===== config.mk =====
export PLATFORM = asap7
export DESIGN_NAME = stack_mem_arbiter_flat
export DESIGN_NICKNAME = d
export VERILOG_FILES = /design/src/rtl/stack_mem_pkg.sv /design/src/rtl/stack_mem_arbiter_if.sv /design/src/rtl/rr_pick2.sv /design/src/rtl/stack_mem_arbiter.sv /design/src/flat_wrapper.sv
export SDC_FILE = /design/constraint.sdc
export NUM_CORES = 1
export LEC_CHECK = 0
export ABC_AREA = 0
export BUFFER_PORTS_ARGS = -buffer_cell BUFx4_ASAP7_75t_R
export CAP_MARGIN = 20
export CORE_MARGIN = 1
export CORE_UTILIZATION = 25
export CORNER = WC
export DETAILED_ROUTE_END_ITERATION = 12
export MAX_ROUTING_LAYER = M5
export PLACE_DENSITY = 0.58
export SKIP_CTS_REPAIR_TIMING = 1
export SLEW_MARGIN = 25
export SYNTH_ARGS = -nofsm -noshare
export SYNTH_HDL_FRONTEND = slang
export SYNTH_HIERARCHICAL = 1
export SYNTH_MINIMUM_KEEP_SIZE = 0
export SYNTH_SLANG_ARGS = --single-unit

===== constraint.sdc =====
# times in ps, capacitances in fF
create_clock -name clk -period 560 [get_ports clk]
set_clock_uncertainty 10 [all_clocks]
set_input_delay 28 -clock clk [delete_from_list [all_inputs] [get_ports clk]]
set_output_delay 28 -clock clk [all_outputs]
set_load 1 [all_outputs]

===== src/rtl/stack_mem_pkg.sv =====
// Shared definitions for the stack memory arbiter slice.
// Contents: FSM state encoding, requester port ids, wait-counter width.
package stack_mem_pkg;

   typedef enum logic [1:0] {
      IDLE   = 2'd0,
      ACCESS = 2'd1,
      DONE   = 2'd2
   } state_t;

   localparam logic PORT_C = 1'b0;
   localparam logic PORT_L = 1'b1;

   // Wide enough for LAT-1 with LAT up to 15.
   localparam int unsigned CW = 4;

endpackage


===== src/rtl/stack_mem_arbiter_if.sv =====
// Bus bundle between the two requesters, the arbiter and the memory macro.
// slave  : arbiter view (requester commands and mem_rdata in; acks, rdata, mem_*, busy out).
// master : environment view (requesters plus memory model), the mirror image.
interface stack_mem_arbiter_if #(
   parameter int unsigned AW = 5,
   parameter int unsigned DW = 8
);
   logic          c_req;
   logic          c_we;
   logic [AW-1:0] c_addr;
   logic [DW-1:0] c_wdata;
   logic          c_ack;
   logic          l_req;
   logic          l_we;
   logic [AW-1:0] l_addr;
   logic [DW-1:0] l_wdata;
   logic          l_ack;
   logic [DW-1:0] rdata;
   logic          mem_en;
   logic          mem_we;
   logic [AW-1:0] mem_addr;
   logic [DW-1:0] mem_wdata;
   logic [DW-1:0] mem_rdata;
   logic          busy;

   modport slave (
      input  c_req, c_we, c_addr, c_wdata,
      input  l_req, l_we, l_addr, l_wdata,
      input  mem_rdata,
      output c_ack, l_ack, rdata,
      output mem_en, mem_we, mem_addr, mem_wdata,
      output busy
   );

   modport master (
      output c_req, c_we, c_addr, c_wdata,
      output l_req, l_we, l_addr, l_wdata,
      output mem_rdata,
      input  c_ack, l_ack, rdata,
      input  mem_en, mem_we, mem_addr, mem_wdata,
      input  busy
   );

endinterface


===== src/rtl/rr_pick2.sv =====
// Combinational two-requester round-robin picker.
// i_req_c / i_req_l : requests from the CPU and loader ports
// i_last            : port granted most recently
// o_valid           : at least one request present
// o_winner          : granted port id (meaningful only when o_valid)
module rr_pick2
   import stack_mem_pkg::*;
(
   input  logic i_req_c,
   input  logic i_req_l,
   input  logic i_last,
   output logic o_valid,
   output logic o_winner
);

   always_comb begin
      o_valid = i_req_c | i_req_l;
      if (i_req_c && i_req_l) begin
         // Tie: hand the grant to whoever did not go last.
         o_winner = ~i_last;
      end else if (i_req_l) begin
         o_winner = PORT_L;
      end else begin
         o_winner = PORT_C;
      end
   end

endmodule


===== src/rtl/stack_mem_arbiter.sv =====
// Arbitrates a single-port fixed-latency memory between the CPU (C) and loader (L) ports.
// clk, rst : clock, asynchronous active-high reset
// bus      : slave modport carrying both requester handshakes, shared rdata, the registered
//            mem_* command outputs, mem_rdata and busy.
// Each grant runs IDLE -> ACCESS (LAT cycles) -> DONE (ack pulse) -> IDLE.
module stack_mem_arbiter
   import stack_mem_pkg::*;
#(
   parameter int unsigned AW  = 5,
   parameter int unsigned DW  = 8,
   parameter int unsigned LAT = 1
) (
   input  logic               clk,
   input  logic               rst,
   stack_mem_arbiter_if.slave bus
);

   state_t        r_state, w_state_d;
   logic          r_last, w_last_d;
   logic [CW-1:0] r_cnt, w_cnt_d;
   logic          r_we, w_we_d;
   logic [AW-1:0] r_addr, w_addr_d;
   logic [DW-1:0] r_wdata, w_wdata_d;
   logic [DW-1:0] r_rdata, w_rdata_d;
   logic          r_mem_en, w_mem_en_d;
   logic          r_mem_we, w_mem_we_d;
   logic          w_valid;
   logic          w_winner;

   rr_pick2 u_pick (
      .i_req_c  (bus.c_req),
      .i_req_l  (bus.l_req),
      .i_last   (r_last),
      .o_valid  (w_valid),
      .o_winner (w_winner)
   );

   always_comb begin
      w_state_d = r_state;
      w_last_d  = r_last;
      w_cnt_d   = r_cnt;
      w_we_d    = r_we;
      w_addr_d  = r_addr;
      w_wdata_d = r_wdata;
      w_rdata_d = r_rdata;
      case (r_state)
         IDLE: begin
            if (w_valid) begin
               w_last_d  = w_winner;
               w_we_d    = (w_winner == PORT_L) ? bus.l_we    : bus.c_we;
               w_addr_d  = (w_winner == PORT_L) ? bus.l_addr  : bus.c_addr;
               w_wdata_d = (w_winner == PORT_L) ? bus.l_wdata : bus.c_wdata;
               w_cnt_d   = CW'(LAT - 1);
               w_state_d = ACCESS;
            end
         end
         ACCESS: begin
            if (r_cnt == '0) begin
               if (!r_we) begin
                  w_rdata_d = bus.mem_rdata;
               end
               w_state_d = DONE;
            end else begin
               w_cnt_d = r_cnt - 1'b1;
            end
         end
         DONE: begin
            w_state_d = IDLE;
         end
         default: begin
            w_state_d = IDLE;
         end
      endcase
      // Memory strobes are registered, so derive them from the state being entered.
      w_mem_en_d = (w_state_d == ACCESS);
      w_mem_we_d = w_mem_en_d & w_we_d;
   end

   always_ff @(posedge clk or posedge rst) begin
      if (rst) begin
         r_state  <= IDLE;
         r_last   <= PORT_L;
         r_cnt    <= '0;
         r_we     <= 1'b0;
         r_addr   <= '0;
         r_wdata  <= '0;
         r_rdata  <= '0;
         r_mem_en <= 1'b0;
         r_mem_we <= 1'b0;
      end else begin
         r_state  <= w_state_d;
         r_last   <= w_last_d;
         r_cnt    <= w_cnt_d;
         r_we     <= w_we_d;
         r_addr   <= w_addr_d;
         r_wdata  <= w_wdata_d;
         r_rdata  <= w_rdata_d;
         r_mem_en <= w_mem_en_d;
         r_mem_we <= w_mem_we_d;
      end
   end

   // Acks are Moore outputs: DONE plus the port recorded at grant time.
   assign bus.c_ack     = (r_state == DONE) && (r_last == PORT_C);
   assign bus.l_ack     = (r_state == DONE) && (r_last == PORT_L);
   assign bus.busy      = (r_state != IDLE);
   assign bus.rdata     = r_rdata;
   assign bus.mem_en    = r_mem_en;
   assign bus.mem_we    = r_mem_we;
   assign bus.mem_addr  = r_addr;
   assign bus.mem_wdata = r_wdata;

endmodule


===== src/flat_wrapper.sv =====
// flat-port wrapper written by rule: the top's interface ports become plain ports
module stack_mem_arbiter_flat import stack_mem_pkg::*;
#(
   parameter int unsigned AW  = 5,
   parameter int unsigned DW  = 8,
   parameter int unsigned LAT = 1
)
  (clk, rst, bus_c_req, bus_c_we, bus_c_addr, bus_c_wdata, bus_l_req, bus_l_we, bus_l_addr, bus_l_wdata, bus_mem_rdata, bus_c_ack, bus_l_ack, bus_rdata, bus_mem_en, bus_mem_we, bus_mem_addr, bus_mem_wdata, bus_busy);
  stack_mem_arbiter_if #(.AW(AW), .DW(DW)) bus_i ();
  input  logic clk;
  input  logic rst;
  input wire logic [$bits(bus_i.c_req)-1:0] bus_c_req;
  input wire logic [$bits(bus_i.c_we)-1:0] bus_c_we;
  input wire logic [$bits(bus_i.c_addr)-1:0] bus_c_addr;
  input wire logic [$bits(bus_i.c_wdata)-1:0] bus_c_wdata;
  input wire logic [$bits(bus_i.l_req)-1:0] bus_l_req;
  input wire logic [$bits(bus_i.l_we)-1:0] bus_l_we;
  input wire logic [$bits(bus_i.l_addr)-1:0] bus_l_addr;
  input wire logic [$bits(bus_i.l_wdata)-1:0] bus_l_wdata;
  input wire logic [$bits(bus_i.mem_rdata)-1:0] bus_mem_rdata;
  output wire logic [$bits(bus_i.c_ack)-1:0] bus_c_ack;
  output wire logic [$bits(bus_i.l_ack)-1:0] bus_l_ack;
  output wire logic [$bits(bus_i.rdata)-1:0] bus_rdata;
  output wire logic [$bits(bus_i.mem_en)-1:0] bus_mem_en;
  output wire logic [$bits(bus_i.mem_we)-1:0] bus_mem_we;
  output wire logic [$bits(bus_i.mem_addr)-1:0] bus_mem_addr;
  output wire logic [$bits(bus_i.mem_wdata)-1:0] bus_mem_wdata;
  output wire logic [$bits(bus_i.busy)-1:0] bus_busy;
  assign bus_i.c_req = bus_c_req;
  assign bus_i.c_we = bus_c_we;
  assign bus_i.c_addr = bus_c_addr;
  assign bus_i.c_wdata = bus_c_wdata;
  assign bus_i.l_req = bus_l_req;
  assign bus_i.l_we = bus_l_we;
  assign bus_i.l_addr = bus_l_addr;
  assign bus_i.l_wdata = bus_l_wdata;
  assign bus_i.mem_rdata = bus_mem_rdata;
  assign bus_c_ack = bus_i.c_ack;
  assign bus_l_ack = bus_i.l_ack;
  assign bus_rdata = bus_i.rdata;
  assign bus_mem_en = bus_i.mem_en;
  assign bus_mem_we = bus_i.mem_we;
  assign bus_mem_addr = bus_i.mem_addr;
  assign bus_mem_wdata = bus_i.mem_wdata;
  assign bus_busy = bus_i.busy;
  stack_mem_arbiter #(.AW(AW), .DW(DW), .LAT(LAT)) u_core (.clk(clk), .rst(rst), .bus(bus_i));
endmodule

==> results.md, run 1 <==
### Outcome
• completed — outcome

### Die
• 66 — I/O Pins
• 145 sq um — Die ar.
• 97.1 sq um — area inside the core boundary
• 0.259 — effective utilization at floorplan
• 36 — Placement Rows
• 12.0 microns — Chip Height
• 12.0 microns — Chip Width

### Worst setup path
• 590 ps — required arrival time at the worst endpoint
• register — Worst setup SP type
• reg2reg — Worst Setup Path Type
• register — Critical Path Sink Type
• 15 — critical path fanouts, max
• 469 ps — data arrival at the endpoint of the critical path

### Synth
• 29 — number of library cell types mapped by synthesis
• DFFASRHQNx1_ASAP7_75t_R — Most used DFF post-synth
• 1.00 — proportion of register bits with asynchronous set or reset after synthesis
• 25.1 sq um — area of the mapped netlist
• 0.453 — sequential element share of the synthesized area
• 30 — flip-flop and latch count after synthesis
• 0.134 sq um — post-synthesis average cell area
• 34 — warnings from Yosys
• 187 — gate count after technology mapping

### Layout
• BUFx4_ASAP7_75t_R — leading cell type in the layout, fill and taps excluded
• BUFx4_ASAP7_75t_R, INVx1_ASAP7_75t_R, DFFASRHQNx1_ASAP7_75t_R, TIEHIx1_ASAP7_75t_R, AOI21x1_ASAP7_75t_R — most frequent cells in the layout
• 318 — Nets
• 38.2% — post-synthesis to final-layout area growth
• 0 — final antenna diode count
• 0.369 — fraction of final layout cells sized beyond drive strength 1

### CTS
• BUFx2_ASAP7_75t_R — root buffer cell
• 30 — sink count of the clock tree
• 2 — number of levels the H-tree was split into
• 43 ps — clock edge transition at the registers on the reported setup and hold paths
• built — TritonCTS clock tree
• 5 — cts bufs inserted
• 2 — Max Buffers Root-to-Sink
• 72 ps — clock insertion delay at the later pin of the skew report

### Place
• 409 microns — HPWL after detailed placement
• 65 — count of buffers inserted at the top-level ports
• 0.563 — RePlAce Congestion

### Power
• 0.127 — part of the total power dissipated in the clock network
• 0.274 mW — total chip power
• 7910 nW/um^2 — power density over the cells
• 0.364 — Switching Fraction
• 0.100 mW — Sw Pwr
• 2.08 mV — IR drop worst, VDD
• 0.491 — Comb power frac
• 0.382 — relative contribution of sequential cells to total power
• 328 nW — Leakage Power
• 0.174 mW — internal cell power

### Route
• 213 microns — wire length the detailed router placed on M2
• 4 — first-pass detailed-route iteration total
• 47 microns — M4 wire len
• 521 microns — aggregate routed wire length
• 1.48 microns — WL/cell
• 0 — final routed DRC violation total
• 5.32 — number of vias per cell after detailed routing
• 1866 — via count
• 46 — initial drt markers
• 0 — residual antenna-violating net count after detailed routing
• 235 microns — M3 WL post-DR

### Global route
• 31 — pin count of the biggest net entering global routing
• 1868 — via count of the first global-routing pass
• 863 microns — first-pass GRT wire length
• 0 — grt total ovfl
• 0.0594 — GR Util All Layers

### Timing
• 2270 MHz — maximum operating frequency
• 0.785 — Final period util
• 0.355 — Worst slew margin
• 0 — pins over their slew limit
• 0 — final-report setup violation count
• no — unrepaired setup endpoints after global routing
• 0 ps — Total Neg Setup Slack
• 207 ps — transition time at the pin with the least slew margin
• 0 — final hold violation count
• 440 ps — post-layout min period

### Run
• 0 — Max Cap Violations

### Min path
• in2reg — worst min path class

==> final timing paths <==
kind                                      from                 endpoint  slack [ps]  cells past startpoint
max                              u_core/r_last  u_core/bus.mem_wdata[4]         120                      6
min                              bus_c_addr[3]   u_core/bus.mem_addr[3]           7                      4
max reg2reg                      u_core/r_last  u_core/bus.mem_wdata[4]         120                      6
min reg2reg                u_core/bus.rdata[2]      u_core/bus.rdata[2]          73                      1
max in group asynchronous                  rst            u_core/r_last         414                      3
min in group asynchronous                  rst      u_core/bus.rdata[1]          26                      3
==> power by group through the flow <==
stage	Combinational (mW)	Sequential, mW	Clock (mW)
final	0.135	0.105	0.0349
after global routing	0.143	0.107	0.0375
after CTS	0.137	0.105	0.0360
after detailed placement	0.137	0.107	0
after global placement	0.135	0.107	0
after floorplan	0.105	0.0990	0
==> cell usage after synthesis, drive strengths merged (2+ instances only) <==
cell type | count | share of area
OR2 | 2 | 0.0070
DFFASRHQN | 30 | 0.45
OR3 | 2 | 0.0075
AND4 | 3 | 0.013
INV | 52 | 0.091
NOR2 | 3 | 0.010
OA211 | 14 | 0.065
AOI21 | 23 | 0.11
AND2 | 3 | 0.010
AND3 | 5 | 0.022
OA21 | 2 | 0.0081
NAND2 | 19 | 0.066
AND5 | 8 | 0.037
BUF | 13 | 0.059
==> registers in the layout, indices dropped and copies added (netlist names) <==
register,count
u_core/r_we,1
u_core/bus.rdata,8
u_core/r_last,1
u_core/r_state,1
u_core/bus.mem_addr,5
u_core/bus.mem_en,1
u_core/bus.mem_we,1
u_core/r_cnt,4
u_core/bus.mem_wdata,8
==> area by class of cell <==
cell class	instances	area [sq um]
clock buffer	8	0.816
fill	513	62.4
inverter	52	2.30
multi-input combinational	91	9.94
sequential	30	11.4
tap	72	2.10
tie	30	1.31
timing repair buffer	68	6.87
==> kinds of logic after synthesis <==
kind of cell,after synthesis,synth area share
AOI/OAI and AO/OA,44,0.206
and+or+nand+nor,47,0.190
DFF,30,0.453
other,1,0.00174
buffers and inverters,65,0.150
==> critical path, stage by stage (launching register included) <==
cell and delay [ps]:
DFFASRHQNx1_ASAP7_75t_R 95, INVx1_ASAP7_75t_R 28, AOI21x1_ASAP7_75t_R 89, BUFx3_ASAP7_75t_R 82, NAND2x1_ASAP7_75t_R 20, OA211x2_ASAP7_75t_R 58
AOI21x1_ASAP7_75t_R 20
==> routing by layer <==
layer,GRT usage,part of all wire,vias to the layer above
M1,-,-,749
M2,0.104,0.41,981
M3,0.0806,0.45,105
M4,0.0217,0.090,31
M5,0.0191,0.046,0
M6,-,0,0
M7,-,0,-
==> metrics by stage <==
| step | cells | hold WS (ps) | util | area (sq um) | setup WS (ps) |
|---|---|---|---|---|---|
| floorplan | 216 | 51.1 | - | 26.4 | 215 |
| global placement | 342 | 74.1 | 0.348 | 33.8 | 135 |
| detailed placement | 342 | 74.7 | 0.348 | 33.8 | 126 |
| CTS | 350 | -0.341 | 0.357 | 34.6 | 119 |
| global route | 351 | 0.183 | 0.358 | 34.7 | 104 |
| finish | 351 | 6.90 | 0.358 | 34.7 | 120 |
No activity file was read; power rests on OpenSTA's default activity.
==> run 2, diff against run 1 <==
- clock period: 560 -> 420 ps (I/O delays scaled with it)
==> run 2 against run 1 <==
Global-route usage shrank 0.094 points. Register-to-register slack got worse by 93 ps. Setup slack worse by 93 ps. Final cell count rose by 9.7%. Critical path depth down 2. Count of clock-buffer cells in the layout unchanged. Cell area increased by 7.3%. Sequential share of layout area fell by 2.2 points. Largest power group unchanged. Combinational power rose by 47%. Via count increased by 8.3%. Critical endpoint is now u_core/bus.mem_addr[0]. Hold slack worse by 6.8 ps. Largest cell class unchanged. Highest routed layer unchanged.
==> results.md, run 2 (synthesis results as in run 1) <==
### Route
• M5 — highest signal layer in the routed design
• 240 microns — M3 WL post-DR
• 208 microns — wire length the detailed router placed on M2
• 5.25 — number of vias per cell after detailed routing
• 0 — residual antenna-violating net count after detailed routing
• 3 — first-pass detailed-route iteration total
• 1.39 microns — WL/cell
• 537 microns — aggregate routed wire length
• 58 microns — M4 wire len
• 0 — final routed DRC violation total
• 2020 — via count
• 20 — initial drt markers

### Power
• 369 nW — Leakage Power
• 2.71 mV — IR drop worst, VDD
• 10400 nW/um^2 — power density over the cells
• 0.386 mW — total chip power

### Timing
• 0 — pins over their slew limit
• 0 — final hold violation count
• 0 ps — Total Neg Setup Slack
• 0.521 — Worst slew margin
• 0.936 — Final period util
• 153 ps — transition time at the pin with the least slew margin
• no — unrepaired setup endpoints after global routing
• 393 ps — post-layout min period
• 2540 MHz — maximum operating frequency
• 0 — final-report setup violation count
• 0.0773 ps — worst hold margin

### Place
• 411 microns — HPWL after detailed placement
• 0.560 — RePlAce Congestion
• 34.2 sq um — placement-stage cell area
• 65 — count of buffers inserted at the top-level ports

### Worst setup path
• register — Critical Path Sink Type
• 18 — critical path fanouts, max
• register — Worst setup SP type
• 453 ps — required arrival time at the worst endpoint
• reg2reg — Worst Setup Path Type
• 4 — Register-to-Register Path Depth
• 426 ps — data arrival at the endpoint of the critical path

### Layout
• 0.441 — fraction of final layout cells sized beyond drive strength 1
• BUFx4_ASAP7_75t_R, INVx1_ASAP7_75t_R, BUFx2_ASAP7_75t_R — most frequent cells in the layout
• 0 — final antenna diode count
• 352 — Nets
• BUFx4_ASAP7_75t_R — leading cell type in the layout, fill and taps excluded
• 37.3 sq um — post-route cell area
• 0.384 — utilization of the core after routing
• 48.3% — post-synthesis to final-layout area growth

### Die
• 0.259 — effective utilization at floorplan
• 97.1 sq um — area inside the core boundary
• 12.0 microns — Chip Width
• 66 — I/O Pins
• 12.0 microns — Chip Height
• 36 — Placement Rows
• 145 sq um — Die ar.

### Global route
• 1847 — via count of the first global-routing pass
• 0.0584 — GR Util All Layers
• 23 — pin count of the biggest net entering global routing
• 844 microns — first-pass GRT wire length
• 0 — grt total ovfl

### CTS
• 47 ps — clock edge transition at the registers on the reported setup and hold paths
• 2 — Max Buffers Root-to-Sink
• built — TritonCTS clock tree
• 75 ps — clock insertion delay at the later pin of the skew report
• 5 — cts bufs inserted
• 2 — number of levels the H-tree was split into
• 30 — sink count of the clock tree
• BUFx2_ASAP7_75t_R — root buffer cell

### Outcome
• completed — outcome

### Run
• 0 — Max Cap Violations

### Min path
• in2async — worst min path class

==> run 2: report_power, final <==
part	internal [mW]	switching, mW
clock	0.0282	0.0223
combinational	0.110	0.0884
sequential	0.110	0.0270
total	0.248	0.138
==> run 2: cell type report <==
type | instances | area, sq um
Tap cell | 72 | 2.10
Clock buffer | 8 | 0.889
Inverter | 52 | 2.32
Fill cell | 501 | 59.8
Timing Repair Buffer | 102 | 9.33
Multi-Input combinational cell | 91 | 9.94
Tie cell | 30 | 1.31
Sequential cell | 30 | 11.4
==> run 2: layer usage <==
metal	track usage	vias to the layer above
M5	0.0205	0
M1	-	817
M6	-	0
M4	0.0204	31
M7	-	-
M2	0.103	1047
M3	0.0785	125
==> run 2: path summary, 6_finish.rpt <==
check                                       start                      end  slack, ps
max                             u_core/bus.mem_en   u_core/bus.mem_addr[0]         27
min in group clk                   bus_c_wdata[6]  u_core/bus.mem_wdata[6]         19
max in group asynchronous                     rst          u_core/r_cnt[3]        271
max reg2reg                     u_core/bus.mem_en   u_core/bus.mem_addr[0]         27
min reg2reg                u_core/bus.mem_addr[0]   u_core/bus.mem_addr[0]         72
min                                           rst  u_core/bus.mem_wdata[6]       0.08
==> run 2: critical path: stages (launching register included) <==
cell	delay [ps]
DFFASRHQNx1_ASAP7_75t_R	152
AND3x4_ASAP7_75t_R	88
OA211x2_ASAP7_75t_R	63
BUFx2_ASAP7_75t_R	32
AOI21x1_ASAP7_75t_R	16
==> run 2: metrics by stage <==
stage                     cells  setup slack, ps
final                       385             27.0
after CTS                   355             6.45
after global placement      347             62.0
after global routing        385             16.4
after floorplan             216             74.7
after detailed placement    347             55.7
==> run 3, diff against run 2 <==
- PLACE_DENSITY: 0.58 -> 0.59
- clock period: 420 -> 347 ps (I/O delays scaled with it)
==> run 3 against run 2 <==
The flow now finishes with violations (setup timing). Fmax rose by 11%. Core utilization rose by 0.81 points. Setup slack got worse by 35 ps. Clock power rose by 13%. Via count fell by 1.3%. Global-route usage rose by 0.13 points. Count of clock-buffer cells in the layout did not move. Cell area rose by 2.1%. Power rose by 21%. Critical path type unchanged. Largest cell class unchanged.
==> results.md, run 3 (synthesis results as in run 1) <==
### Timing
• 0 — pins over their slew limit
• 355 ps — post-layout min period
• 15 — final-report setup violation count
• 0 — final hold violation count
• 1.02 — Final period util
• -91.5 ps — Total Neg Setup Slack
• 0.601 — Worst slew margin
• -8.08 ps — final setup margin
• 128 ps — transition time at the pin with the least slew margin
• 2820 MHz — maximum operating frequency
• yes — unrepaired setup endpoints after global routing

### CTS
• 5 — cts bufs inserted
• 74 ps — clock insertion delay at the later pin of the skew report
• 30 — sink count of the clock tree
• 43 ps — clock edge transition at the registers on the reported setup and hold paths
• built — TritonCTS clock tree
• 2 — number of levels the H-tree was split into
• BUFx2_ASAP7_75t_R — root buffer cell
• 2 — Max Buffers Root-to-Sink

### Route
• 198 microns — wire length the detailed router placed on M2
• 4 — first-pass detailed-route iteration total
• 0 — residual antenna-violating net count after detailed routing
• 59 microns — M4 wire len
• 0 — final routed DRC violation total
• 5.07 — number of vias per cell after detailed routing
• 550 microns — aggregate routed wire length
• 1.40 microns — WL/cell
• 1993 — via count
• 36 — initial drt markers
• 267 microns — M3 WL post-DR

### Global route
• 20 — pin count of the biggest net entering global routing
• 855 microns — first-pass GRT wire length
• 0 — grt total ovfl
• 0.0597 — GR Util All Layers
• 1893 — via count of the first global-routing pass

### Place
• 434 microns — HPWL after detailed placement
• 9.31 ps — DP Worst Slack
• 0.583 — RePlAce Congestion
• 65 — count of buffers inserted at the top-level ports
• 353 — instance count after placement with tap cells included

### Layout
• 9.96 sq um — Multi-input gate area
• 496 — layout filler cell count
• BUFx4_ASAP7_75t_R, INVx1_ASAP7_75t_R, BUFx2_ASAP7_75t_R — most frequent cells in the layout
• 360 — Nets
• 0.458 — fraction of final layout cells sized beyond drive strength 1
• BUFx4_ASAP7_75t_R — leading cell type in the layout, fill and taps excluded
• 11.4 sq um — sequential cell area
• 0 — final antenna diode count
• 51.5% — post-synthesis to final-layout area growth
• 393 — Final Non-Filler Cells

### Power
• 3.85 mV — IR drop worst, VDD
• 12300 nW/um^2 — power density over the cells
• 377 nW — Leakage Power

### Worst setup path
• register — Worst setup SP type
• u_core/bus.mem_en — source of the critical timing path
• u_core/bus.mem_addr[4] — termination of the worst setup path
• 390 ps — data arrival at the endpoint of the critical path
• 18 — critical path fanouts, max
• reg2reg — Worst Setup Path Type
• 382 ps — required arrival time at the worst endpoint
• u_core/bus.mem_addr[4] — Reg2Reg Capture Point
• u_core/bus.mem_en — launching point of the worst reg2reg path
• -8 ps — slack of the worst reg-to-reg path
• register — Critical Path Sink Type
• 4 — Register-to-Register Path Depth

### Min path
• in2async — worst min path class

### Run
• 0 — Max Cap Violations

### Die
• 12.0 microns — Chip Height
• 145 sq um — Die ar.
• 97.1 sq um — area inside the core boundary
• 66 — I/O Pins
• 0.259 — effective utilization at floorplan
• 36 — Placement Rows
• 12.0 microns — Chip Width

### Outcome
• setup timing — violations in the final reports
• finished with violations — outcome

-- run 3: cell types whose count changed in the layout (fill, tap and decap cells not counted) --
cell / before / now
OR5x1_ASAP7_75t_R: 1 / 0
BUFx2_ASAP7_75t_R: 42 / 43
BUFx6f_ASAP7_75t_R: 0 / 2
BUFx10_ASAP7_75t_R: 0 / 1
OR5x2_ASAP7_75t_R: 0 / 1
BUFx3_ASAP7_75t_R: 0 / 6
BUFx8_ASAP7_75t_R: 3 / 1
BUFx4_ASAP7_75t_R: 65 / 63
BUFx4f_ASAP7_75t_R: 0 / 2
-- run 3: worst min path at each step --
stage                              end            from  depth (start not counted)
2_1_floorplan              u_core/r_we        bus_c_we                          3
3_3_place_gp       u_core/bus.rdata[2]             rst                          2
3_5_place_dp       u_core/bus.rdata[2]             rst                          2
4_1_cts            u_core/bus.rdata[2]             rst                          2
5_1_grt        u_core/bus.mem_wdata[7]  bus_c_wdata[7]                          5
6_report           u_core/bus.rdata[2]             rst                          4
-- run 3: critical path: stages (launching register included) --
cell,delay (ps)
DFFASRHQNx1_ASAP7_75t_R,128
BUFx3_ASAP7_75t_R,46
AND3x4_ASAP7_75t_R,55
OA211x2_ASAP7_75t_R,65
AOI21x1_ASAP7_75t_R,20
-- run 3: metrics by stage --
stage	utilization	cell area (sq um)	power, mW	hold slack [ps]
2_1_floorplan	-	26.4	0.329	40.5
3_3_place_gp	0.358	34.8	0.403	58.5
3_5_place_dp	0.358	34.8	0.406	58.7
4_1_cts	0.367	35.6	0.462	-34.7
5_1_grt	0.392	38.1	0.488	14.6
6_report	0.392	38.1	0.466	17.5
-- run 3: power breakdown --
group	switching (mW)	total (mW)	internal (mW)
logic	0.112	0.248	0.135
clock network	0.0264	0.0570	0.0306
registers	0.0279	0.161	0.133
total	0.167	0.466	0.299
-- run 3: cell type report --
class / count / area share
tap: 72 / 0.0552
tie: 30 / 0.0345
clock buffer: 8 / 0.0215
timing repair buffer: 110 / 0.267
inverter: 52 / 0.0609
sequential: 30 / 0.299
multi-input combinational: 91 / 0.262
-- run 3: metal layers --
layer | vias up | share of wire | track usage
M7 | - | 0 | -
M6 | 0 | 0 | -
M5 | 0 | 0.045 | 0.0185
M4 | 36 | 0.11 | 0.0228
M3 | 114 | 0.49 | 0.0885
M2 | 1010 | 0.36 | 0.0955
M1 | 833 | - | -
